Note: the PDK is modified. The flow below ran on IHP SG13G2 with a modified .lib file, in which the cells' delays, pin capacitances and power were randomly rescaled. The results are therefore not those of the original IHP SG13G2. The other PDK files (.lef, .gds, wire RC) are unchanged.

## config.mk

```make
export PLATFORM = ihp-sg13g2
export DESIGN_NAME = peak_tracker4_flat
export DESIGN_NICKNAME = d
export VERILOG_FILES = /design/src/rtl/peak_tracker4_pkg.sv /design/src/rtl/peak_tracker4_if.sv /design/src/rtl/peak_tracker4_mag_cmp4.sv /design/src/rtl/peak_tracker4.sv /design/src/flat_wrapper.sv
export SDC_FILE = /design/constraint.sdc
export NUM_CORES = 1
export LEC_CHECK = 0
export BUFFER_PORTS_ARGS = -buffer_cell sg13g2_buf_2
export CAP_MARGIN = 25
export CORE_ASPECT_RATIO = 1.25
export CORE_MARGIN = 20
export CORE_UTILIZATION = 39
export DETAILED_ROUTE_END_ITERATION = 10
export LIB_FILES = /design/modified/sg13g2_stdcell_typ_1p20V_25C.lib
export PLACE_DENSITY = 0.61
export RECOVER_POWER = 25
export SYNTH_ARGS = -nofsm -noshare
export SYNTH_HDL_FRONTEND = slang
export SYNTH_SLANG_ARGS = --single-unit
export TNS_END_PERCENT = 30
```

## constraint.sdc

```tcl
create_clock -name clk -period 1.2 [get_ports clk]
set_input_delay 0.12 -clock clk [delete_from_list [all_inputs] [get_ports clk]]
set_output_delay 0.12 -clock clk [all_outputs]
set_load 0.01 [all_outputs]
```

## src/rtl/peak_tracker4_pkg.sv

```systemverilog
`default_nettype none
// ============================================================================
// Module      : peak_tracker4_pkg
// Description : Shared constants for the peak_tracker4 frame statistics block:
//               sample width, FSM state encoding and rise saturation limit.
// Revision    : 1.0 - initial release
// ============================================================================
package peak_tracker4_pkg;

    // Width of one sample and of every statistic derived from it
    localparam int c_data_w = 4;

    // FSM state encoding
    localparam int         c_state_w  = 2;
    localparam logic [1:0] c_st_idle  = 2'd0;
    localparam logic [1:0] c_st_track = 2'd1;
    localparam logic [1:0] c_st_hold  = 2'd2;

    // Rise counter ceiling (largest value a 4-bit count can hold)
    localparam logic [c_data_w-1:0] c_rise_max = 4'd15;

endpackage : peak_tracker4_pkg
`default_nettype wire

```

## src/rtl/peak_tracker4_if.sv

```systemverilog
`default_nettype none
// ============================================================================
// Module      : peak_tracker4_if
// Description : Sample input stream and frame result stream of peak_tracker4.
//               master = producer/consumer side, slave = the tracker itself.
// Revision    : 1.0 - initial release
// ============================================================================
interface peak_tracker4_if;
    import peak_tracker4_pkg::*;

    logic                in_valid;
    logic                in_ready;
    logic [c_data_w-1:0] in_data;
    logic                out_valid;
    logic                out_ready;
    logic [c_data_w-1:0] out_max;
    logic [c_data_w-1:0] out_min;
    logic [c_data_w-1:0] out_rise;

    modport master (
        output in_valid,
        output in_data,
        input  in_ready,
        input  out_valid,
        output out_ready,
        input  out_max,
        input  out_min,
        input  out_rise
    );

    modport slave (
        input  in_valid,
        input  in_data,
        output in_ready,
        output out_valid,
        input  out_ready,
        output out_max,
        output out_min,
        output out_rise
    );

endinterface : peak_tracker4_if
`default_nettype wire

```

## src/rtl/peak_tracker4_mag_cmp4.sv

```systemverilog
`default_nettype none
// ============================================================================
// Module      : mag_cmp4
// Description : 4-bit unsigned magnitude comparator (a vs b).
// Revision    : 1.0 - initial release
// ============================================================================
module mag_cmp4
    import peak_tracker4_pkg::*;
(
    input  wire logic [c_data_w-1:0] a,
    input  wire logic [c_data_w-1:0] b,
    output logic                     eq,
    output logic                     gt,
    output logic                     lt
);

    // Pure unsigned compares; exactly one flag is set for any input pair
    assign eq = (a == b);
    assign gt = (a >  b);
    assign lt = (a <  b);

endmodule : mag_cmp4
`default_nettype wire

```

## src/rtl/peak_tracker4.sv

```systemverilog
`default_nettype none
// ============================================================================
// Module      : peak_tracker4
// Description : Collects FRAME_LEN samples, then presents max, min and the
//               number of rising steps of the frame until it is taken.
// Revision    : 1.0 - initial release
// ============================================================================
module peak_tracker4
    import peak_tracker4_pkg::*;
#(
    parameter int FRAME_LEN = 4
) (
    input  wire logic       clk,
    input  wire logic       rst,
    peak_tracker4_if.slave  bus
);

    localparam logic [c_data_w-1:0] c_frame_len = c_data_w'(FRAME_LEN);

    logic [c_state_w-1:0] r_state;
    logic [c_data_w-1:0]  r_max;
    logic [c_data_w-1:0]  r_min;
    logic [c_data_w-1:0]  r_prev;
    logic [c_data_w-1:0]  r_rise;
    logic [c_data_w-1:0]  r_cnt;
    logic                 r_in_ready;
    logic                 r_out_valid;
    logic [c_data_w-1:0]  r_out_max;
    logic [c_data_w-1:0]  r_out_min;
    logic [c_data_w-1:0]  r_out_rise;

    logic w_eq_max,  w_gt_max,  w_lt_max;
    logic w_eq_min,  w_gt_min,  w_lt_min;
    logic w_eq_prev, w_gt_prev, w_lt_prev;

    logic [c_data_w-1:0] w_max_nxt;
    logic [c_data_w-1:0] w_min_nxt;
    logic [c_data_w-1:0] w_rise_nxt;
    logic [c_data_w-1:0] w_cnt_nxt;
    logic                w_accept;
    logic                w_unused;

    // New sample against the running maximum
    mag_cmp4 u_cmp_max (
        .a  (bus.in_data),
        .b  (r_max),
        .eq (w_eq_max),
        .gt (w_gt_max),
        .lt (w_lt_max)
    );

    // New sample against the running minimum
    mag_cmp4 u_cmp_min (
        .a  (bus.in_data),
        .b  (r_min),
        .eq (w_eq_min),
        .gt (w_gt_min),
        .lt (w_lt_min)
    );

    // New sample against its immediate predecessor
    mag_cmp4 u_cmp_prev (
        .a  (bus.in_data),
        .b  (r_prev),
        .eq (w_eq_prev),
        .gt (w_gt_prev),
        .lt (w_lt_prev)
    );

    // Only the strict flags drive updates; ties leave registers untouched
    assign w_unused = ^{w_eq_max, w_lt_max, w_eq_min, w_gt_min, w_eq_prev, w_lt_prev};

    assign w_accept   = bus.in_valid & r_in_ready;
    assign w_max_nxt  = w_gt_max ? bus.in_data : r_max;
    assign w_min_nxt  = w_lt_min ? bus.in_data : r_min;
    assign w_rise_nxt = (w_gt_prev && (r_rise != c_rise_max)) ? (r_rise + 4'd1) : r_rise;
    assign w_cnt_nxt  = r_cnt + 4'd1;

    assign bus.in_ready  = r_in_ready;
    assign bus.out_valid = r_out_valid;
    assign bus.out_max   = r_out_max;
    assign bus.out_min   = r_out_min;
    assign bus.out_rise  = r_out_rise;

    // Frame FSM with running statistics and registered result/handshake outputs
    always_ff @(posedge clk or posedge rst) begin
        if (rst) begin
            r_state     <= c_st_idle;
            r_max       <= '0;
            r_min       <= '0;
            r_prev      <= '0;
            r_rise      <= '0;
            r_cnt       <= '0;
            r_in_ready  <= 1'b1;
            r_out_valid <= 1'b0;
            r_out_max   <= '0;
            r_out_min   <= '0;
            r_out_rise  <= '0;
        end else begin
            case (r_state)
                c_st_idle: begin
                    if (w_accept) begin
                        r_max   <= bus.in_data;
                        r_min   <= bus.in_data;
                        r_prev  <= bus.in_data;
                        r_rise  <= '0;
                        r_cnt   <= 4'd1;
                        r_state <= c_st_track;
                    end
                end
                c_st_track: begin
                    if (w_accept) begin
                        r_max  <= w_max_nxt;
                        r_min  <= w_min_nxt;
                        r_prev <= bus.in_data;
                        r_rise <= w_rise_nxt;
                        r_cnt  <= w_cnt_nxt;
                        // Last sample of the frame: publish the final statistics
                        if (w_cnt_nxt == c_frame_len) begin
                            r_state     <= c_st_hold;
                            r_in_ready  <= 1'b0;
                            r_out_valid <= 1'b1;
                            r_out_max   <= w_max_nxt;
                            r_out_min   <= w_min_nxt;
                            r_out_rise  <= w_rise_nxt;
                        end
                    end
                end
                c_st_hold: begin
                    // Inputs are ignored until the consumer takes the result
                    if (bus.out_ready) begin
                        r_state     <= c_st_idle;
                        r_in_ready  <= 1'b1;
                        r_out_valid <= 1'b0;
                    end
                end
                default: begin
                    r_state     <= c_st_idle;
                    r_in_ready  <= 1'b1;
                    r_out_valid <= 1'b0;
                end
            endcase
        end
    end

endmodule : peak_tracker4
`default_nettype wire
```

## src/flat_wrapper.sv

```systemverilog
// flat-port wrapper written by rule: the top's interface ports become plain ports
module peak_tracker4_flat import peak_tracker4_pkg::*;
#(
    parameter int FRAME_LEN = 4
)
  (clk, rst, bus_in_valid, bus_in_data, bus_in_ready, bus_out_valid, bus_out_ready, bus_out_max, bus_out_min, bus_out_rise);
  peak_tracker4_if bus_i ();
  input  wire logic clk;
  input  wire logic rst;
  input wire logic [$bits(bus_i.in_valid)-1:0] bus_in_valid;
  input wire logic [$bits(bus_i.in_data)-1:0] bus_in_data;
  output wire logic [$bits(bus_i.in_ready)-1:0] bus_in_ready;
  output wire logic [$bits(bus_i.out_valid)-1:0] bus_out_valid;
  input wire logic [$bits(bus_i.out_ready)-1:0] bus_out_ready;
  output wire logic [$bits(bus_i.out_max)-1:0] bus_out_max;
  output wire logic [$bits(bus_i.out_min)-1:0] bus_out_min;
  output wire logic [$bits(bus_i.out_rise)-1:0] bus_out_rise;
  assign bus_i.in_valid = bus_in_valid;
  assign bus_i.in_data = bus_in_data;
  assign bus_in_ready = bus_i.in_ready;
  assign bus_out_valid = bus_i.out_valid;
  assign bus_i.out_ready = bus_out_ready;
  assign bus_out_max = bus_i.out_max;
  assign bus_out_min = bus_i.out_min;
  assign bus_out_rise = bus_i.out_rise;
  peak_tracker4 #(.FRAME_LEN(FRAME_LEN)) u_core (.clk(clk), .rst(rst), .bus(bus_i));
endmodule
```

## ihp-sg13g2_excerpts/config.mk

```make
# From ihp-sg13g2/config.mk (excerpt)
# A value set with ?= is a default, which the design's own settings replace.
export DONT_USE_CELLS += \
sg13g2_lgcp_1 \
sg13g2_sighold \
sg13g2_slgcp_1 \
sg13g2_dfrbp_2
export IO_PLACER_V ?= Metal2
export IO_PLACER_H ?= Metal3
export CORE_MARGIN ?= 17.5
export PLACE_DENSITY ?= 0.65
export MIN_ROUTING_LAYER    ?= Metal2
export MAX_ROUTING_LAYER    ?= Metal5
```

## ihp-sg13g2_excerpts/tech.lef

```lef
# From ihp-sg13g2/lef/sg13g2_tech.lef (excerpt)
LAYER Metal2
  TYPE ROUTING ;
  DIRECTION VERTICAL ;
  PITCH 0.48 ;
  WIDTH 0.20 ;
END Metal2
LAYER Metal3
  TYPE ROUTING ;
  DIRECTION HORIZONTAL ;
  PITCH 0.42 ;
  WIDTH 0.20 ;
END Metal3
LAYER Metal4
  TYPE ROUTING ;
  DIRECTION VERTICAL ;
  PITCH 0.48 ;
  WIDTH 0.20 ;
END Metal4
LAYER Metal5
  TYPE ROUTING ;
  DIRECTION HORIZONTAL ;
  PITCH 0.42 ;
  WIDTH 0.20 ;
END Metal5
# From ihp-sg13g2/lef/sg13g2_stdcell.lef (excerpt)
SITE CoreSite
  CLASS CORE ;
  SIZE 0.48 BY 3.78 ;
END CoreSite
```

## ihp-sg13g2_excerpts/setRC.tcl

```tcl
# From ihp-sg13g2/setRC.tcl (excerpt)
# Resistance in kohm and capacitance in pF, per um of wire. Final timing uses extracted values instead.
set_layer_rc -layer Metal2 -resistance 2.53519E-03 -capacitance 1.69121E-04
set_layer_rc -layer Metal3 -resistance 1.54329E-03 -capacitance 1.82832E-04
set_layer_rc -layer Metal4 -resistance 6.31424E-04 -capacitance 1.66454E-04
set_layer_rc -layer Metal5 -resistance 6.84051E-04 -capacitance 8.57431E-05
set_wire_rc -signal -resistance 2.07259E-03 -capacitance 1.73072E-04
set_wire_rc -clock -resistance 2.48603E-03 -capacitance 1.44812E-04
```

## ihp-sg13g2_excerpts/modified/cells.lib

```liberty
/* modified .lib: these are not the original PDK's values */
/* An excerpt, not the whole library; the values are the modified ones that the flow read. It holds,
   for a selection of cell families, the type with the most instances after synthesis of the first
   run. It also covers part of the worst setup path after layout of the first run. Some of that
   path's arcs have their delay table, with only the index points near the path's slews and loads.
   Where several tables fit an arc's edges, the slowest sets its delay; tables that set no delay on
   this path are left out. Further tables are examples, with their first few index points only.
   Other cells, attributes and tables are omitted. */
/* /design/modified/sg13g2_stdcell_typ_1p20V_25C.lib (modified) */
library (sg13g2_stdcell_typ_1p20V_25C) {
  delay_model : table_lookup;
  capacitive_load_unit (1,pf);
  leakage_power_unit : "1pW";
  time_unit : "1ns";
  voltage_unit : "1V";
  nom_voltage : 1.2;
  power_lut_template (POWER_7x7ds1) {
    variable_1 : input_transition_time;
    variable_2 : total_output_net_capacitance;
  }
  lu_table_template (TIMING_DELAY_7x7ds1) {
    variable_1 : input_net_transition;
    variable_2 : total_output_net_capacitance;
  }
  power_lut_template (passive_POWER_7x1ds1) {
    variable_1 : input_transition_time;
  }
  cell (sg13g2_a21oi_1) {
    area : 9.072;
    cell_leakage_power : 156.833;
    pin (Y) {
      direction : "output";
      function : "!((A1*A2)+B1)";
    }
    pin (A1) {
      direction : "input";
      capacitance : 0.00295364;
    }
    pin (A2) {
      direction : "input";
      capacitance : 0.0029885;
    }
    pin (B1) {
      direction : "input";
      capacitance : 0.00282072;
    }
  }
  cell (sg13g2_a221oi_1) {
    area : 14.5152;
    pin (Y) {
      direction : "output";
      function : "!((A1*A2)+(B1*B2)+C1)";
      timing () {
        related_pin : "B1";
        timing_sense : negative_unate;
        timing_type : combinational;
        when : "(A1 * !A2 * B2 * !C1)";
        cell_rise (TIMING_DELAY_7x7ds1) {
          index_1 ("0.0186, 0.0966, 0.174");
          index_2 ("0.001, 0.0234");
          values ( \
            "0.085892, 0.266609", \
            "0.109895, 0.293355", \
            "0.127427, 0.316725" \
          );
        }
      }
    }
    pin (A1) {
      direction : "input";
      capacitance : 0.00290722;
    }
    pin (A2) {
      direction : "input";
      capacitance : 0.00294242;
    }
    pin (B1) {
      direction : "input";
      capacitance : 0.00286604;
    }
    pin (B2) {
      direction : "input";
      capacitance : 0.00296018;
    }
    pin (C1) {
      direction : "input";
      capacitance : 0.00279878;
    }
  }
  cell (sg13g2_and2_1) {
    area : 9.072;
    cell_leakage_power : 225.68;
    pin (X) {
      direction : "output";
      function : "(A*B)";
      timing () {
        related_pin : "A";
        timing_sense : positive_unate;
        timing_type : combinational;
        cell_rise (TIMING_DELAY_7x7ds1) {
          index_1 ("0.0186, 0.0966, 0.174");
          index_2 ("0.001, 0.0234");
          values ( \
            "0.051712, 0.105364", \
            "0.07682, 0.131231", \
            "0.0932966, 0.148352" \
          );
        }
      }
    }
    pin (A) {
      direction : "input";
      capacitance : 0.00251713;
    }
    pin (B) {
      direction : "input";
      capacitance : 0.00251076;
    }
  }
  cell (sg13g2_buf_1) {
    area : 7.2576;
    cell_leakage_power : 240.491;
    pin (X) {
      direction : "output";
      function : "A";
    }
    pin (A) {
      direction : "input";
      capacitance : 0.00248973;
    }
  }
  cell (sg13g2_buf_2) {
    area : 9.072;
    pin (X) {
      direction : "output";
      function : "A";
      timing () {
        related_pin : "A";
        timing_sense : positive_unate;
        timing_type : combinational;
        cell_rise (TIMING_DELAY_7x7ds1) {
          index_1 ("0.174, 0.3294, 0.6408");
          index_2 ("0.001, 0.0468");
          values ( \
            "0.129506, 0.209472", \
            "0.168071, 0.252689", \
            "0.221031, 0.316524" \
          );
        }
      }
    }
    pin (A) {
      direction : "input";
      capacitance : 0.00288119;
    }
  }
  cell (sg13g2_dfrbpq_1) {
    area : 48.9888;
    cell_leakage_power : 867.877;
    pin (Q) {
      direction : "output";
      function : "IQ";
      timing () {
        related_pin : "CLK";
        timing_sense : non_unate;
        timing_type : rising_edge;
        cell_fall (TIMING_DELAY_7x7ds1) {
          index_1 ("0.0186, 0.0966");
          index_2 ("0.001, 0.0234");
          values ( \
            "0.160456, 0.217483", \
            "0.19957, 0.256727" \
          );
        }
      }
    }
    pin (CLK) {
      direction : "input";
      capacitance : 0.00371137;
      internal_power () {
        rise_power (passive_POWER_7x1ds1) {
          index_1 ("0.0186, 0.0966");
          values ( \
            "0.00994212, 0.00959445" \
          );
        }
      }
    }
    pin (D) {
      direction : "input";
      capacitance : 0.00190229;
    }
    pin (RESET_B) {
      direction : "input";
      capacitance : 0.00681612;
    }
    ff (IQ,IQN) {
      clear : "RESET_B'";
      clocked_on : "CLK";
      next_state : "D";
    }
  }
  cell (sg13g2_inv_1) {
    area : 5.4432;
    cell_leakage_power : 146.167;
    pin (Y) {
      direction : "output";
      function : "!(A)";
      timing () {
        related_pin : "A";
        timing_sense : negative_unate;
        timing_type : combinational;
        cell_rise (TIMING_DELAY_7x7ds1) {
          index_1 ("0.0186, 0.0966");
          index_2 ("0.001, 0.0234");
          values ( \
            "0.0203591, 0.0840479", \
            "0.0394351, 0.126105" \
          );
        }
      }
    }
    pin (A) {
      direction : "input";
      capacitance : 0.00321154;
    }
  }
  cell (sg13g2_mux2_1) {
    area : 18.144;
    cell_leakage_power : 628.164;
    pin (X) {
      direction : "output";
      function : "(!S*A0)+(S*A1)";
      timing () {
        related_pin : "A0";
        timing_sense : positive_unate;
        timing_type : combinational;
        cell_rise (TIMING_DELAY_7x7ds1) {
          index_1 ("0.0186, 0.0966, 0.174");
          index_2 ("0.001, 0.0234, 0.039");
          values ( \
            "0.0824283, 0.156109, 0.202423", \
            "0.119481, 0.193509, 0.239924", \
            "0.144695, 0.219655, 0.266219" \
          );
        }
      }
      internal_power () {
        related_pin : "S";
        rise_power (POWER_7x7ds1) {
          index_1 ("0.0186, 0.0966, 0.174");
          index_2 ("0.001, 0.0234, 0.039");
          values ( \
            "0.011346, 0.0118217, 0.0118561", \
            "0.0112318, 0.0116834, 0.0117564", \
            "0.0111928, 0.0115559, 0.0116329" \
          );
        }
      }
    }
    pin (A0) {
      direction : "input";
      capacitance : 0.00289177;
    }
    pin (A1) {
      direction : "input";
      capacitance : 0.00299999;
    }
    pin (S) {
      direction : "input";
      capacitance : 0.00525232;
    }
  }
  cell (sg13g2_nand2_1) {
    area : 7.2576;
    cell_leakage_power : 101.557;
    pin (Y) {
      direction : "output";
      function : "!(A*B)";
    }
    pin (A) {
      direction : "input";
      capacitance : 0.00357855;
    }
    pin (B) {
      direction : "input";
      capacitance : 0.00369287;
    }
  }
  cell (sg13g2_nand2b_2) {
    area : 14.5152;
    pin (Y) {
      direction : "output";
      function : "!(!A_N*B)";
      timing () {
        related_pin : "A_N";
        timing_sense : positive_unate;
        timing_type : combinational;
        cell_fall (TIMING_DELAY_7x7ds1) {
          index_1 ("0.0186, 0.0966");
          index_2 ("0.001, 0.0468");
          values ( \
            "0.0800029, 0.178821", \
            "0.116268, 0.215299" \
          );
        }
      }
    }
    pin (A_N) {
      direction : "input";
      capacitance : 0.0027276;
    }
    pin (B) {
      direction : "input";
      capacitance : 0.00696342;
    }
  }
  cell (sg13g2_nor2_1) {
    area : 7.2576;
    cell_leakage_power : 97.0205;
    pin (Y) {
      direction : "output";
      function : "!(A+B)";
    }
    pin (A) {
      direction : "input";
      capacitance : 0.00349678;
    }
    pin (B) {
      direction : "input";
      capacitance : 0.00335692;
    }
  }
  cell (sg13g2_nor3_1) {
    area : 9.072;
    pin (Y) {
      direction : "output";
      function : "!(A+B+C)";
      timing () {
        related_pin : "C";
        timing_sense : negative_unate;
        timing_type : combinational;
        cell_fall (TIMING_DELAY_7x7ds1) {
          index_1 ("0.0186, 0.0966, 0.174, 0.3294");
          index_2 ("0.001, 0.0234");
          values ( \
            "0.0210004, 0.0645102", \
            "0.0417326, 0.10511", \
            "0.0526331, 0.135333", \
            "0.0661745, 0.180312" \
          );
        }
      }
    }
    pin (A) {
      direction : "input";
      capacitance : 0.00346263;
    }
    pin (B) {
      direction : "input";
      capacitance : 0.0034756;
    }
    pin (C) {
      direction : "input";
      capacitance : 0.00333357;
    }
  }
  cell (sg13g2_o21ai_1) {
    area : 9.072;
    cell_leakage_power : 165.898;
    pin (Y) {
      direction : "output";
      function : "!((A1+A2)*B1)";
      timing () {
        related_pin : "A2";
        timing_sense : negative_unate;
        timing_type : combinational;
        cell_rise (TIMING_DELAY_7x7ds1) {
          index_1 ("0.0186, 0.0966");
          index_2 ("0.001, 0.0234, 0.039");
          values ( \
            "0.0543899, 0.201219, 0.301074", \
            "0.0817446, 0.234353, 0.334536" \
          );
        }
      }
      internal_power () {
        related_pin : "B1";
        rise_power (POWER_7x7ds1) {
          index_1 ("0.0186, 0.0966, 0.174");
          index_2 ("0.001, 0.0234");
          values ( \
            "0.00201958, 0.00263202", \
            "0.00183669, 0.00235055", \
            "0.00201351, 0.00217805" \
          );
        }
      }
    }
    pin (A1) {
      direction : "input";
      capacitance : 0.00468645;
    }
    pin (A2) {
      direction : "input";
      capacitance : 0.00464343;
    }
    pin (B1) {
      direction : "input";
      capacitance : 0.00446139;
    }
  }
  cell (sg13g2_or4_1) {
    area : 14.5152;
    cell_leakage_power : 188.646;
    pin (X) {
      direction : "output";
      function : "(A+B+C+D)";
      timing () {
        related_pin : "A";
        timing_sense : positive_unate;
        timing_type : combinational;
        cell_rise (TIMING_DELAY_7x7ds1) {
          index_1 ("0.0186, 0.0966, 0.174");
          index_2 ("0.001, 0.0234, 0.039");
          values ( \
            "0.0452585, 0.091918, 0.121522", \
            "0.0741221, 0.120679, 0.150293", \
            "0.0940673, 0.141452, 0.170958" \
          );
        }
      }
    }
    pin (A) {
      direction : "input";
      capacitance : 0.00258785;
    }
    pin (B) {
      direction : "input";
      capacitance : 0.00249715;
    }
    pin (C) {
      direction : "input";
      capacitance : 0.00246439;
    }
    pin (D) {
      direction : "input";
      capacitance : 0.00238229;
    }
  }
}
```

# results with the modified .lib
Word level (Yosys, flattened, before mapping)
Cells that the tools add are included.
Widths: inputs -> output; s select.
{ "totals": {"wordCells": 62, "inputBits": 8, "regBits": 36} }
{ "op_classes": {"eq_ne": 8, "n_addsub": 2, "n_mux": 27, "magnitude_cmp": 3, "n_reduce_logical": 9, "bitwise": 2} }
{ "ops": {"columns": ["operator", "count"], "rows": [
  ["$mux 4", 10],
  ["$pmux 4 s2", 4],
  ["$add 4x1->4 const B", 2],
  ["$gt 4x4->1", 2],
  ["$mux 2", 4],
  ["$reduce_and 4->1", 2],
  ["$mux 1", 6],
  ["$ne 2x1->1 const B", 3],
  ["$pmux 1 s3", 2],
  ["$pmux 2 s3", 1],
  ["$reduce_and 3->1", 2],
  ["$eq 4x3->1 const B", 1],
  ["$lt 4x4->1", 1],
  ["$ne 4x4->1 const B", 1],
  ["$eq 2x1->1 const B", 1],
  ["$eq 2x2->1 const B", 1],
  ["$logic_not 2->1", 1],
  ["$ne 2x2->1 const B", 1],
  ["$reduce_and 2->1", 1],
  ["$reduce_bool 2->1", 1],
  ["$reduce_or 2->1", 1],
  ["$and 1x1->1", 1],
  ["$logic_and 1x1->1", 1],
  ["$not 1->1", 1]
]} }

Depth between registers and ports, before layout
Gate-level depths: netlist of the first run.
{ "logic_depth": {"word_depth": 5, "mapped_depth": 8, "mapped_depth_nobuf": 6} }

By module
From an unflattened synthesis of the first run, not the netlist that was laid out.
{ "unflattened": {"cells_unflattened": 239, "area_unflattened_um2": 3670.2} }
{ "modules_own_cells": {"columns": ["mod", "instances", "area_each_um2", "cells_per_inst", "seq_area_each_um2"], "rows": [
  ["peak_tracker4", 1, 3055.1, 176, 1763.6],
  ["mag_cmp4", 3, 205.0, 21, 0.0]
]} }

Worst setup path after synthesis of the first run
OpenSTA, ideal clock, no wires.
{ "synth_timing": {"path_type": "reg-to-reg", "from": "reg u_core.r_state[1]", "to": "reg u_core.r_out_rise[1] (netlist: u_core.bus.out_rise[1])", "path_stages_with_launch": 8, "setup_slack_ps": 47, "n_path_buf": 2, "synth_period_minus_slack_ps": 1153, "arrival_time_ps": 1021, "setup_time_ps": 132, "t_required_ps": 1068, "path_cell_list": "dfrbpq_1 -> buf_8 -> nand3b_1 -> buf_4 -> nor3_2 -> o21ai_1 -> or4_1 -> o21ai_1"} }
{ "synth_via": {"elab_chain_len": 2} }
{ "synth_lines": {"columns": ["item", "line", "rtl"], "rows": [
  ["from (decl)", "peak_tracker4.sv:20", "logic [c_state_w-1:0] r_state;"],
  ["from (signal assigned)", "peak_tracker4.sv:88", "r_state <= c_st_idle;"],
  ["from (signal assigned)", "peak_tracker4.sv:108", "r_state <= c_st_track;"],
  ["from (signal assigned)", "peak_tracker4.sv:120", "r_state <= c_st_hold;"],
  ["$eq 2x1->1", "peak_tracker4.sv:100", "case (r_state)"],
  ["$reduce_and 3->1 (no line)", null, null],
  ["to (signal assigned)", "peak_tracker4.sv:125", "r_out_rise <= w_rise_nxt;"],
  ["to (decl)", "peak_tracker4.sv:30", "logic [c_data_w-1:0] r_out_rise;"]
]} }
No other way between the ends.
A chain may end at the register's enable or synchronous reset.

Worst setup path in the final report of the first run
{ "layout_timing": {"from": "reg u_core.r_prev[0]", "to": "reg u_core.r_rise[2]"} }
{ "layout_via": {"elab_chain_len": 5} }
{ "layout_lines": {"columns": ["item", "line", "rtl"], "rows": [
  ["from (decl)", "peak_tracker4.sv:23", "logic [c_data_w-1:0] r_prev;"],
  ["from (signal assigned)", "peak_tracker4.sv:105", "r_prev <= bus.in_data;"],
  ["from (signal assigned)", "peak_tracker4.sv:115", "r_prev <= bus.in_data;"],
  ["$gt 4x4->1", "peak_tracker4_mag_cmp4.sv:19", "assign gt = (a > b);"],
  ["$logic_and 1x1->1", "peak_tracker4.sv:76", "assign w_rise_nxt = (w_gt_prev && (r_rise != c_rise_max)) ? (r_rise + 4'd1) : r_rise;"],
  ["$mux 4", "peak_tracker4.sv:76", null],
  ["$mux 4", "peak_tracker4.sv:112", "if (w_accept) begin"],
  ["$pmux 4 s2", "peak_tracker4.sv:100", null],
  ["to (signal assigned)", "peak_tracker4.sv:116", "r_rise <= w_rise_nxt;"],
  ["to (decl)", "peak_tracker4.sv:24", "logic [c_data_w-1:0] r_rise;"]
]} }
No other way between the ends. The select of a mux whose other input is x is not followed.

The excerpt's cells in the synthesized netlist of the first run
{ "synth_cells_by_type": {"columns": ["lib_cell", "count", "area_um2"], "rows": [
  ["dfrbpq_1", 36, 1763.6],
  ["o21ai_1", 27, 244.9],
  ["a21oi_1", 22, 199.6],
  ["nand2_1", 21, 152.4],
  ["nor2_1", 18, 130.6],
  ["inv_1", 16, 87.1],
  ["mux2_1", 13, 235.9],
  ["nor3_1", 6, 54.4],
  ["a221oi_1", 5, 72.6],
  ["buf_1", 4, 29.0],
  ["and2_1", 3, 27.2],
  ["buf_2", 2, 18.1],
  ["or4_1", 1, 14.5],
  ["other types (13)", 50, 573.2],
  ["total", 224, 3603.2]
]} }

Cell delays on the worst setup path of the routed design of the first run
Loads are pin plus wire capacitance. Wire resistance can move a delay away from a plain table lookup.
{ "layout_path_start": {"path_type": "reg-to-reg", "launch_clk_at_ns": 0.2655} }
{ "layout_path_arcs": {"columns": ["lib_cell", "pins", "edges", "input_wire_delay_ns", "input_transition_ns", "fanout", "load_pF", "cell_delay_ns"], "rows": [
  ["dfrbpq_1", "CLK->Q", "rise->fall", 0.0000, 0.0502, 2, 0.0066, 0.1907],
  ["nand2b_2", "A_N->Y", "fall->fall", 0.0000, 0.0308, 2, 0.0127, 0.1108],
  ["a221oi_1", "B1->Y", "fall->rise", 0.0002, 0.0494, 2, 0.0104, 0.1713],
  ["nor3_1", "C->Y", "rise->fall", 0.0001, 0.1718, 2, 0.0081, 0.0782],
  ["o21ai_1", "A2->Y", "fall->rise", 0.0000, 0.0527, 3, 0.0161, 0.1669],
  ["buf_2", "A->X", "rise->rise", 0.0002, 0.1752, 8, 0.0349, 0.1887],
  ["nand3_1", "B->Y", "rise->fall", 0.0005, 0.0913, 1, 0.0044, 0.0943],
  ["a22oi_1", "B1->Y", "fall->rise", 0.0000, 0.0836, 1, 0.0030, 0.0850]
]} }
{ "layout_capture": {"arrival_time_ns": 1.3524, "t_required_ns": 1.3350, "setup_slack_ns": -0.0175} }

# results with the modified .lib
==> results of run 1 <==
==> worst max-delay path by stage <==
stage                                   endpoint        startpoint  slack (ps)
after floorplan              u_core.bus.in_ready               rst          20
after global placement     u_core.bus.out_min[1]    bus_in_data[2]           3
after detailed placement   u_core.bus.out_min[1]    bus_in_data[2]         -10
after CTS                       u_core.r_rise[2]  u_core.r_prev[0]         -20
after global routing      u_core.bus.out_rise[2]  u_core.r_prev[0]         -90
final                           u_core.r_rise[2]  u_core.r_prev[0]         -20
==> cell usage after synthesis, drive strengths merged <==
| cell | n |
|---|---|
| dfrbpq | 36 |
| o21ai | 27 |
| a21oi | 22 |
| nand2 | 21 |
| nor2 | 18 |
| inv | 17 |
| mux2 | 13 |
| buf | 10 |
| a21o | 9 |
| nor2b | 9 |
| nand2b | 8 |
| nor3 | 8 |
| nand3 | 7 |
| a221oi | 5 |
| a22oi | 5 |
| and2 | 3 |
| nand4 | 2 |
| and4 | 1 |
| nand3b | 1 |
| or3 | 1 |
| or4 | 1 |
==> repair_timing <==
action                     in CTS  in global routing
pin swaps                       2                  6
setup endpoints to repair       6                 14
gates cloned                    0                  0
resized for setup               0                  2
setup buffers                   2                  1
==> final cells by class <==
class / count / share of cell area, %
clock buffer: 13 / 4.464
inverter: 17 / 2.232
timing repair buffer: 66 / 13.22
multi-input combinational: 161 / 38.37
sequential: 36 / 41.72
==> cell families (layout without fill, tap and decap cells) <==
| kind of cell | count (synthesis) | count (layout) | synth area share (%) |
|---|---|---|---|
| buffers and inverters | 27 | 96 | 6.294 |
| multiplexers | 13 | 13 | 6.546 |
| AND/OR/NAND/NOR | 80 | 80 | 19.19 |
| flip-flops | 36 | 36 | 48.95 |
| AO/OA/AOI/OAI | 68 | 68 | 19.03 |
==> state kept, by name, indices dropped and copies added (netlist names) <==
register,cells
u_core.bus.out_rise,4
u_core.r_state,2
u_core.bus.out_min,4
u_core.bus.out_max,4
u_core.r_prev,4
u_core.r_max,4
u_core.bus.out_valid,1
u_core.r_rise,4
u_core.r_min,4
u_core.r_cnt,4
u_core.bus.in_ready,1
==> worst max-delay path: stages (launching register included) <==
cell      delay (ps)
dfrbpq_1         190
nand2b_2         110
a221oi_1         170
nor3_1            80
o21ai_1          170
buf_2            190
nand3_1           90
a22oi_1           90
==> where the power goes <==
part / total [mW] / internal [mW] / switching [mW]
registers: 2.34 / 2.08 / 0.267
clock network: 0.713 / 0.374 / 0.338
logic: 1.77 / 0.900 / 0.870
total: 4.83 / 3.35 / 1.48
==> per-layer routing <==
layer | up-vias | share of wire [%]
Metal5 | - | 0.058
Metal1 | 946 | -
Metal2 | 806 | 56
Metal4 | 2 | 2.4
Metal3 | 29 | 41
==> stage by stage <==
stage	power (mW)	utilization [%]	TNS [ps]	instance area, µm²
floorplan	3.562	-	0	3603
global placement	4.097	46.19	0	4028
detailed placement	4.119	46.19	-38.04	4028
CTS	4.850	48.52	-54.75	4231
global route	5.116	48.48	-479.7	4228
finish	4.827	48.48	-32.41	4228
==> results.py, run 1 <==
metrics = {
    "status": {
        "status": "complete, but fails checks",
        "violations": "setup timing",
    },
    "grt": {
        "antenna_found_initial": 0,
        "busiest_layer": "Metal2",
        "grt_use_metal3_pct": 7.605,
        "metal4_usage_pct": 0,
        "grt_remaining_overflow": 0,
        "grt_max_degree": 9,
        "gr-usage-all-layers_pct": 5.347,
        "grt_pass1_vias": 1749,
        "grt_pass1_wl_um": 10870,
        "grt.metal2_usage_pct": 14.66,
    },
    "timing": {
        "slew_headroom_pct": 87.47,
        "hold_viol_final": 0,
        "period_needed_ps": 1217,
        "fin_skew_ps": 5.126,
        "setup_viol": 3,
        "finalCritPeriodShare_pct": 101.5,
        "final_max_slew_viol_count": 0,
        "worstMarginPinSlew_ps": 314.2,
        "worst_slack_ps": -17.46,
        "drv_fanout": 0,
        "fmaxAchievable_mhz": 821.4,
        "rsz0062_at_grt": "yes",
        "timing.hold.ws_ps": 73.29,
    },
    "route": {
        "wl_metal3_um": 2835,
        "drt_pass1_iterations": 4,
        "viasPerCell": 6.085,
        "drtAntennaViolNets": 0,
        "metal2_length_um": 3843,
        "routed-wl-metal4_um": 161,
        "wl_um": 6845,
        "vias": 1783,
        "drcViolationCount": 0,
        "wl_per_cell_um": 23.36,
        "drt_iter0_markers": 147,
    },
    "die": {
        "rows": 27,
        "dieWidth_um": 126.0,
        "ios": 22,
        "initial_core_util_pct": 41.32,
        "taps": 0,
        "die_area_um2": 18580,
        "die_h_um": 147.5,
        "core_area_um2": 8720,
    },
    "clock_tree": {
        "clock_latency_ps": 270,
        "h-tree-depth": 3,
        "cts_max_path_buffers": 2,
        "holdBufCountCts": 0,
        "clockRootBuffer": "buf_4",
        "cts.sinks": 36,
        "cts_tree": "built",
        "cts_buffers": 9,
        "clkSlewWorstSetupHoldPaths_ps": 50,
    },
    "layout": {
        "mostFrequentLayoutCells": "38 x buf_1, 36 x dfrbpq_1, 27 x o21ai_1",
        "final_common_cell": "buf_1",
        "synthToLayoutAreaGrowth_pct": 17.32,
        "n_antenna_cell": 0,
        "layout-drive-gt1-share_pct": 15.70,
        "fill_cells": 542,
        "final_cells": 293,
        "nets": 299,
        "multi_input_area_um2": 1622,
        "seqCellArea_um2": 1764,
    },
    "setup_path": {
        "worst-path-max-fanout": 8,
        "worstRegToRegCells": 7,
        "worstPathArrival_ps": 1350,
        "rrSetupSlack_ps": -20,
        "required_ps": 1330,
        "critPathLaunchType": "flop",
        "r2r-start": "u_core.r_prev[0]",
        "setup.worst_path.class": "reg -> reg",
        "cp-end-kind": "flop",
        "regToRegEndpoint": "u_core.r_rise[2]",
    },
    "yosys": {
        "ys_seq_area_share_pct": 48.95,
        "synth_cells": 224,
        "syn-cell-area_um2": 3603,
        "yosys_warnings": 1,
        "ys_types": 26,
        "synth.net_count": 232,
        "synth_top_area_share_pct": 48.95,
        "avgSynthCellArea_um2": 16.09,
        "synth_top_area_cell": "dfrbpq_1",
        "synth-seq-cells": 36,
        "synth_area_leaders": "dfrbpq_1 49%, o21ai_1 6.8%, mux2_1 6.5%, a21oi_1 5.5%, nand2_1 4.2%",
    },
    "placement": {
        "dp_slack_ps": -12.16,
        "place.gp.congestion": 0.4805,
        "portBuffers": 21,
        "place_hpwl_um": 5224,
        "placed_cells": 277,
    },
    "worst_hold_path": {
        "worstHoldStart": "bus_out_ready",
        "hold_path_class": "in -> reg",
        "hold_depth": 4,
        "min_to": "u_core.bus.out_valid",
    },
    "power_and_ir_drop": {
        "irDropWorstVdd_mv": 8.149,
        "power.density_nw_per_um2": 1142,
        "leakage_nw": 650.0,
    },
    "job": {
        "maxCapViolCount": 0,
    },
}
Power figures use the tool's default switching activity.
==> run 2, diff against run 1 <==
--- a/config.mk
+++ b/config.mk
@@ -9,10 +9,11 @@
 export CAP_MARGIN = 25
 export CORE_ASPECT_RATIO = 1.25
 export CORE_MARGIN = 20
-export CORE_UTILIZATION = 39
+export CORE_UTILIZATION = 40
+export CTS_CLUSTER_SIZE = 4
 export DETAILED_ROUTE_END_ITERATION = 10
 export LIB_FILES = /design/modified/sg13g2_stdcell_typ_1p20V_25C.lib
-export PLACE_DENSITY = 0.61
+export PLACE_DENSITY = 0.62
 export RECOVER_POWER = 25
 export SYNTH_ARGS = -nofsm -noshare
 export SYNTH_HDL_FRONTEND = slang
# results with the modified .lib
==> run 2 against run 1 <==
Effect of this change: the flow now finishes without violations; combinational power about the same; maximum frequency up 3.4%; clock skew down 1.3 ps; sequential cell count unchanged; final cell count unchanged; utilization up 0.45 points; hold slack worse by 3.7 ps; critical path depth unchanged; routed wire length up 0.20%; register-to-register slack better by 40 ps; global-route usage up 0.19 points.
==> results.py, run 2 (synthesis results as in run 1) <==
metrics = {
    "grt": {
        "antenna_found_initial": 0,
        "grt.metal2_usage_pct": 14.52,
        "grt_pass1_wl_um": 11120,
        "grt_max_degree": 9,
        "metal4_usage_pct": 0,
        "grt_pass1_vias": 1806,
        "grt_remaining_overflow": 0,
        "gr-usage-all-layers_pct": 5.534,
        "grt_use_metal3_pct": 8.375,
        "busiest_layer": "Metal2",
    },
    "clock_tree": {
        "holdBufCountCts": 0,
        "clockRootBuffer": "buf_4",
        "cts_tree": "built",
        "clock_latency_ps": 270,
        "cts_max_path_buffers": 2,
        "cts_buffers": 9,
        "cts.sinks": 36,
        "clkSlewWorstSetupHoldPaths_ps": 50,
        "h-tree-depth": 3,
    },
    "setup_path": {
        "r2r-start": "u_core.r_prev[0]",
        "cp-end-kind": "flop",
        "regToRegEndpoint": "u_core.bus.out_rise[2]",
        "worst-path-max-fanout": 8,
        "required_ps": 1350,
        "critPathLaunchType": "flop",
        "rrSetupSlack_ps": 20,
        "worstRegToRegCells": 7,
        "startpoint": "u_core.r_prev[0]",
        "setup.worst_path.class": "reg -> reg",
        "worstPathArrival_ps": 1330,
        "crit_path_end": "u_core.bus.out_rise[2]",
    },
    "timing": {
        "rsz0062_at_grt": "yes",
        "slew_headroom_pct": 87.48,
        "fin_skew_ps": 3.871,
        "timing.hold.ws_ps": 69.60,
        "finalCritPeriodShare_pct": 98.15,
        "hold_viol_final": 0,
        "worst_slack_ps": 22.26,
        "setup_viol": 0,
        "period_needed_ps": 1178,
        "worstMarginPinSlew_ps": 313.9,
        "fmaxAchievable_mhz": 849.1,
        "drv_fanout": 0,
        "fin_setup_tns_ps": 0,
        "final_max_slew_viol_count": 0,
    },
    "die": {
        "dieWidth_um": 124.9,
        "die_h_um": 146.1,
        "initial_core_util_pct": 41.79,
        "die_area_um2": 18250,
        "core_area_um2": 8622,
        "taps": 0,
        "ios": 22,
        "rows": 27,
    },
    "placement": {
        "portBuffers": 21,
        "dp_slack_ps": -12.62,
        "dpl_cell_area_um2": 3984,
        "place.gp.congestion": 0.4952,
        "placed_cells": 276,
        "place_hpwl_um": 5241,
    },
    "route": {
        "vias": 1768,
        "viasPerCell": 6.034,
        "routed-wl-metal4_um": 106,
        "wl_per_cell_um": 23.41,
        "wl_um": 6859,
        "metal2_length_um": 3873,
        "drtAntennaViolNets": 0,
        "drcViolationCount": 0,
        "drt_iter0_markers": 123,
        "drt_pass1_iterations": 4,
        "wl_metal3_um": 2853,
    },
    "power_and_ir_drop": {
        "leakage_nw": 633.2,
        "irDropWorstVdd_mv": 8.190,
        "power.density_nw_per_um2": 1152,
        "finalPower_mw": 4.859,
    },
    "job": {
        "maxCapViolCount": 0,
    },
    "layout": {
        "final_cells": 293,
        "final_common_cell": "buf_1",
        "mostFrequentLayoutCells": "38 x buf_1, 36 x dfrbpq_1, 27 x o21ai_1, 27 x buf_2, 21 x a21oi_1",
        "final_area_um2": 4218,
        "synthToLayoutAreaGrowth_pct": 17.07,
        "fin_util_pct": 48.93,
        "layout-drive-gt1-share_pct": 16.04,
        "nets": 299,
        "n_antenna_cell": 0,
    },
    "status": {
        "status": "completed",
    },
    "worst_hold_path": {
        "hold_path_class": "in -> reg",
    },
}
run 2: cell types whose count changed in the layout (fill, tap and decap cells not counted):
cell / previous run / this run
a21oi_1: 22 / 21
buf_2: 26 / 27
a21oi_2: 0 / 1
buf_8: 2 / 1
run 2: layer usage:
layer / vias to the layer above / share of wire, %
Metal1: 945 / -
Metal2: 792 / 56
Metal3: 29 / 42
Metal4: 2 / 1.5
Metal5: - / 0.38
run 2: what timing repair did:
item,in CTS,in global routing
setup endpoints to repair,4,14
cloned,0,0
pin swaps,1,8
resized for setup,0,7
hold endpoints to repair,0,0
setup buffers,1,3
run 2: worst min-delay path by stage:
stage,cells past startpoint,startpoint,endpoint
after floorplan,1,bus_in_data[0],u_core.r_max[0]
after global placement,2,u_core.bus.out_max[1],u_core.bus.out_max[1]
after detailed placement,2,u_core.bus.out_max[1],u_core.bus.out_max[1]
after CTS,4,bus_out_ready,u_core.bus.in_ready
after global routing,4,bus_out_ready,u_core.bus.out_valid
final,4,bus_out_ready,u_core.bus.in_ready
run 2: critical path, stage by stage (launching register included):
cell and delay, ps:
dfrbpq_1 190, nand2b_2 110, a221oi_1 160, nor3_1 80, o21ai_1 150, buf_2 180
a21o_1 110, a21o_1 80
run 2: area by class of cell:
type / count / area (µm²)
multi-input cells: 161 / 1628
clock buffers: 13 / 188.7
repair buffers: 66 / 544.3
fillers: 542 / 4404
flip-flops and latches: 36 / 1764
inverters: 17 / 94.35
run 2: power breakdown:
part           total, mW  internal (mW)  switching, mW
Sequential          2.34           2.08          0.264
Combinational       1.80          0.915          0.884
Clock              0.719          0.374          0.344
==> run 3, diff against run 2 <==
--- a/config.mk
+++ b/config.mk
@@ -15,6 +15,8 @@
 export LIB_FILES = /design/modified/sg13g2_stdcell_typ_1p20V_25C.lib
 export PLACE_DENSITY = 0.62
 export RECOVER_POWER = 25
+export REMOVE_ABC_BUFFERS = 1
+export SLEW_MARGIN = 20
 export SYNTH_ARGS = -nofsm -noshare
 export SYNTH_HDL_FRONTEND = slang
 export SYNTH_SLANG_ARGS = --single-unit
# results with the modified .lib
==> run 3 against run 2 <==
Effect of this change: hold slack better by 20 ps; largest power group unchanged; maximum frequency hardly changed; register-to-register slack hardly changed; critical endpoint unchanged.
==> results.py, run 3 (synthesis results as in run 1) <==
metrics = {
    "status": {
        "status": "completed",
    },
    "setup_path": {
        "max_stage_delay_ps": 190,
        "regToRegEndpoint": "u_core.bus.out_rise[2]",
        "required_ps": 1340,
        "rrSetupSlack_ps": 20,
        "cp_top_family": "compound AO/OA/AOI/OAI gates",
        "cp_cell_sequence": "nand2b_1 -> a221oi_1 -> nor3_1 -> o21ai_1 -> buf_2 -> a21o_1 -> a21o_1",
        "worstRegToRegCells": 7,
        "setup.worst_path.class": "reg -> reg",
        "cp-end-kind": "flop",
        "worst-path-max-fanout": 8,
        "crit_path_top_delay_cell": "dfrbpq_1",
        "critPathLaunchType": "flop",
        "worstPathArrival_ps": 1320,
        "crit_buf_inv": 1,
        "r2r-start": "u_core.r_prev[0]",
        "path_common_cell": "a21o_1",
    },
    "route": {
        "wl_per_cell_um": 22.45,
        "vias": 1763,
        "viasPerCell": 5.976,
        "drt_iter0_markers": 114,
        "wl_um": 6622,
        "drcViolationCount": 0,
        "drtAntennaViolNets": 0,
        "drt_pass1_iterations": 4,
    },
    "worst_hold_path": {
        "hold_path_class": "in -> reg",
        "worstHoldStart": "bus_out_ready",
        "hold_depth": 4,
        "min_to": "u_core.bus.out_valid",
    },
    "placement": {
        "place_hpwl_um": 5038,
        "dpl_cell_area_um2": 4012,
        "place.gp.congestion": 0.4743,
        "dp_slack_ps": -75.78,
        "portBuffers": 21,
    },
    "clock_tree": {
        "cts_buffers": 9,
        "holdBufCountCts": 0,
        "clockRootBuffer": "buf_4",
        "cts.sinks": 36,
        "clkSlewWorstSetupHoldPaths_ps": 50,
        "cts_max_path_buffers": 2,
        "clock_latency_ps": 260,
        "h-tree-depth": 3,
        "cts_tree": "built",
    },
    "die": {
        "rows": 27,
        "initial_core_util_pct": 41.79,
        "die_area_um2": 18250,
        "ios": 22,
        "taps": 0,
        "core_area_um2": 8622,
        "dieWidth_um": 124.9,
        "die_h_um": 146.1,
    },
    "layout": {
        "fin_util_pct": 49.39,
        "mostFrequentLayoutCells": "37 x buf_1, 34 x dfrbpq_1, 29 x buf_2",
        "n_antenna_cell": 0,
        "fill_cells": 525,
        "layout-drive-gt1-share_pct": 18.64,
        "final_area_um2": 4258,
        "nets": 301,
        "synthToLayoutAreaGrowth_pct": 18.18,
        "final_common_cell": "buf_1",
    },
    "timing": {
        "rsz0062_at_grt": "yes",
        "drv_fanout": 0,
        "finalCritPeriodShare_pct": 98.18,
        "worst_slack_ps": 21.87,
        "setup_viol": 0,
        "period_needed_ps": 1178,
        "final_max_slew_viol_count": 0,
        "slew_headroom_pct": 87.30,
        "fmaxAchievable_mhz": 848.8,
        "fin_setup_tns_ps": 0,
        "hold_viol_final": 0,
        "worstMarginPinSlew_ps": 318.4,
        "fin_skew_ps": 8.094,
    },
    "power_and_ir_drop": {
        "power.density_nw_per_um2": 1129,
        "irDropWorstVdd_mv": 14.68,
        "leakage_nw": 635.4,
        "finalPower_mw": 4.809,
    },
    "grt": {
        "grt_pass1_wl_um": 10380,
        "gr-usage-all-layers_pct": 5.151,
        "grt_remaining_overflow": 0,
        "grt_max_degree": 9,
        "antenna_found_initial": 0,
        "grt_pass1_vias": 1678,
    },
    "job": {
        "maxCapViolCount": 0,
    },
}
## run 3: timing repair
| item | in CTS | in global routing |
|---|---|---|
| setup buffers | 1 | 2 |
| gates resized for setup | 0 | 12 |
| gates cloned | 0 | 0 |
| setup endpoints to repair | 1 | 15 |
| pin swaps | 1 | 5 |
## run 3: how the worst max path moves through the flow
stage	endpoint	cells after the start	startpoint	slack, ps
4_1_cts	u_core.r_min[2]	7	u_core.r_min[0]	10
3_3_place_gp	u_core.bus.out_min[2]	9	bus_in_data[0]	-30
6_report	u_core.bus.out_rise[2]	7	u_core.r_prev[0]	20
3_5_place_dp	u_core.bus.out_min[2]	9	bus_in_data[0]	-80
2_1_floorplan	u_core.bus.out_rise[1]	5	u_core.r_state[1]	-420
5_1_grt	u_core.r_rise[0]	7	u_core.r_prev[0]	-50
## run 3: tightest hold or removal path: stages
cell,delay [ps]
buf_2,60
nor2_1,50
nand2_1,50
o21ai_1,40
## run 3: layout make-up
class / instances / area [µm²] / area share [%]
multi-input combinational: 161 / 1637 / 38.43
inverter: 17 / 96.16 / 2.258
timing repair buffer: 68 / 569.7 / 13.38
sequential: 36 / 1767 / 41.50
clock buffer: 13 / 188.7 / 4.431
## run 3: report_power, final
group          total, mW  internal [mW]  switching (mW)
Combinational       1.74          0.888           0.857
Sequential          2.35           2.08           0.268
Clock              0.717          0.374           0.342
## run 3: through the flow
stage,hold WS (ps),cells
after global routing,87.22,295
after floorplan,227.5,214
after global placement,283.3,279
final,89.21,295
after CTS,84.04,293
after detailed placement,288.6,279
## run 3: per-layer routing
metal,GRT usage (%),wire length (µm)
Metal3,7.365,2758
Metal5,0,0
Metal4,0,154
Metal2,14.08,3709
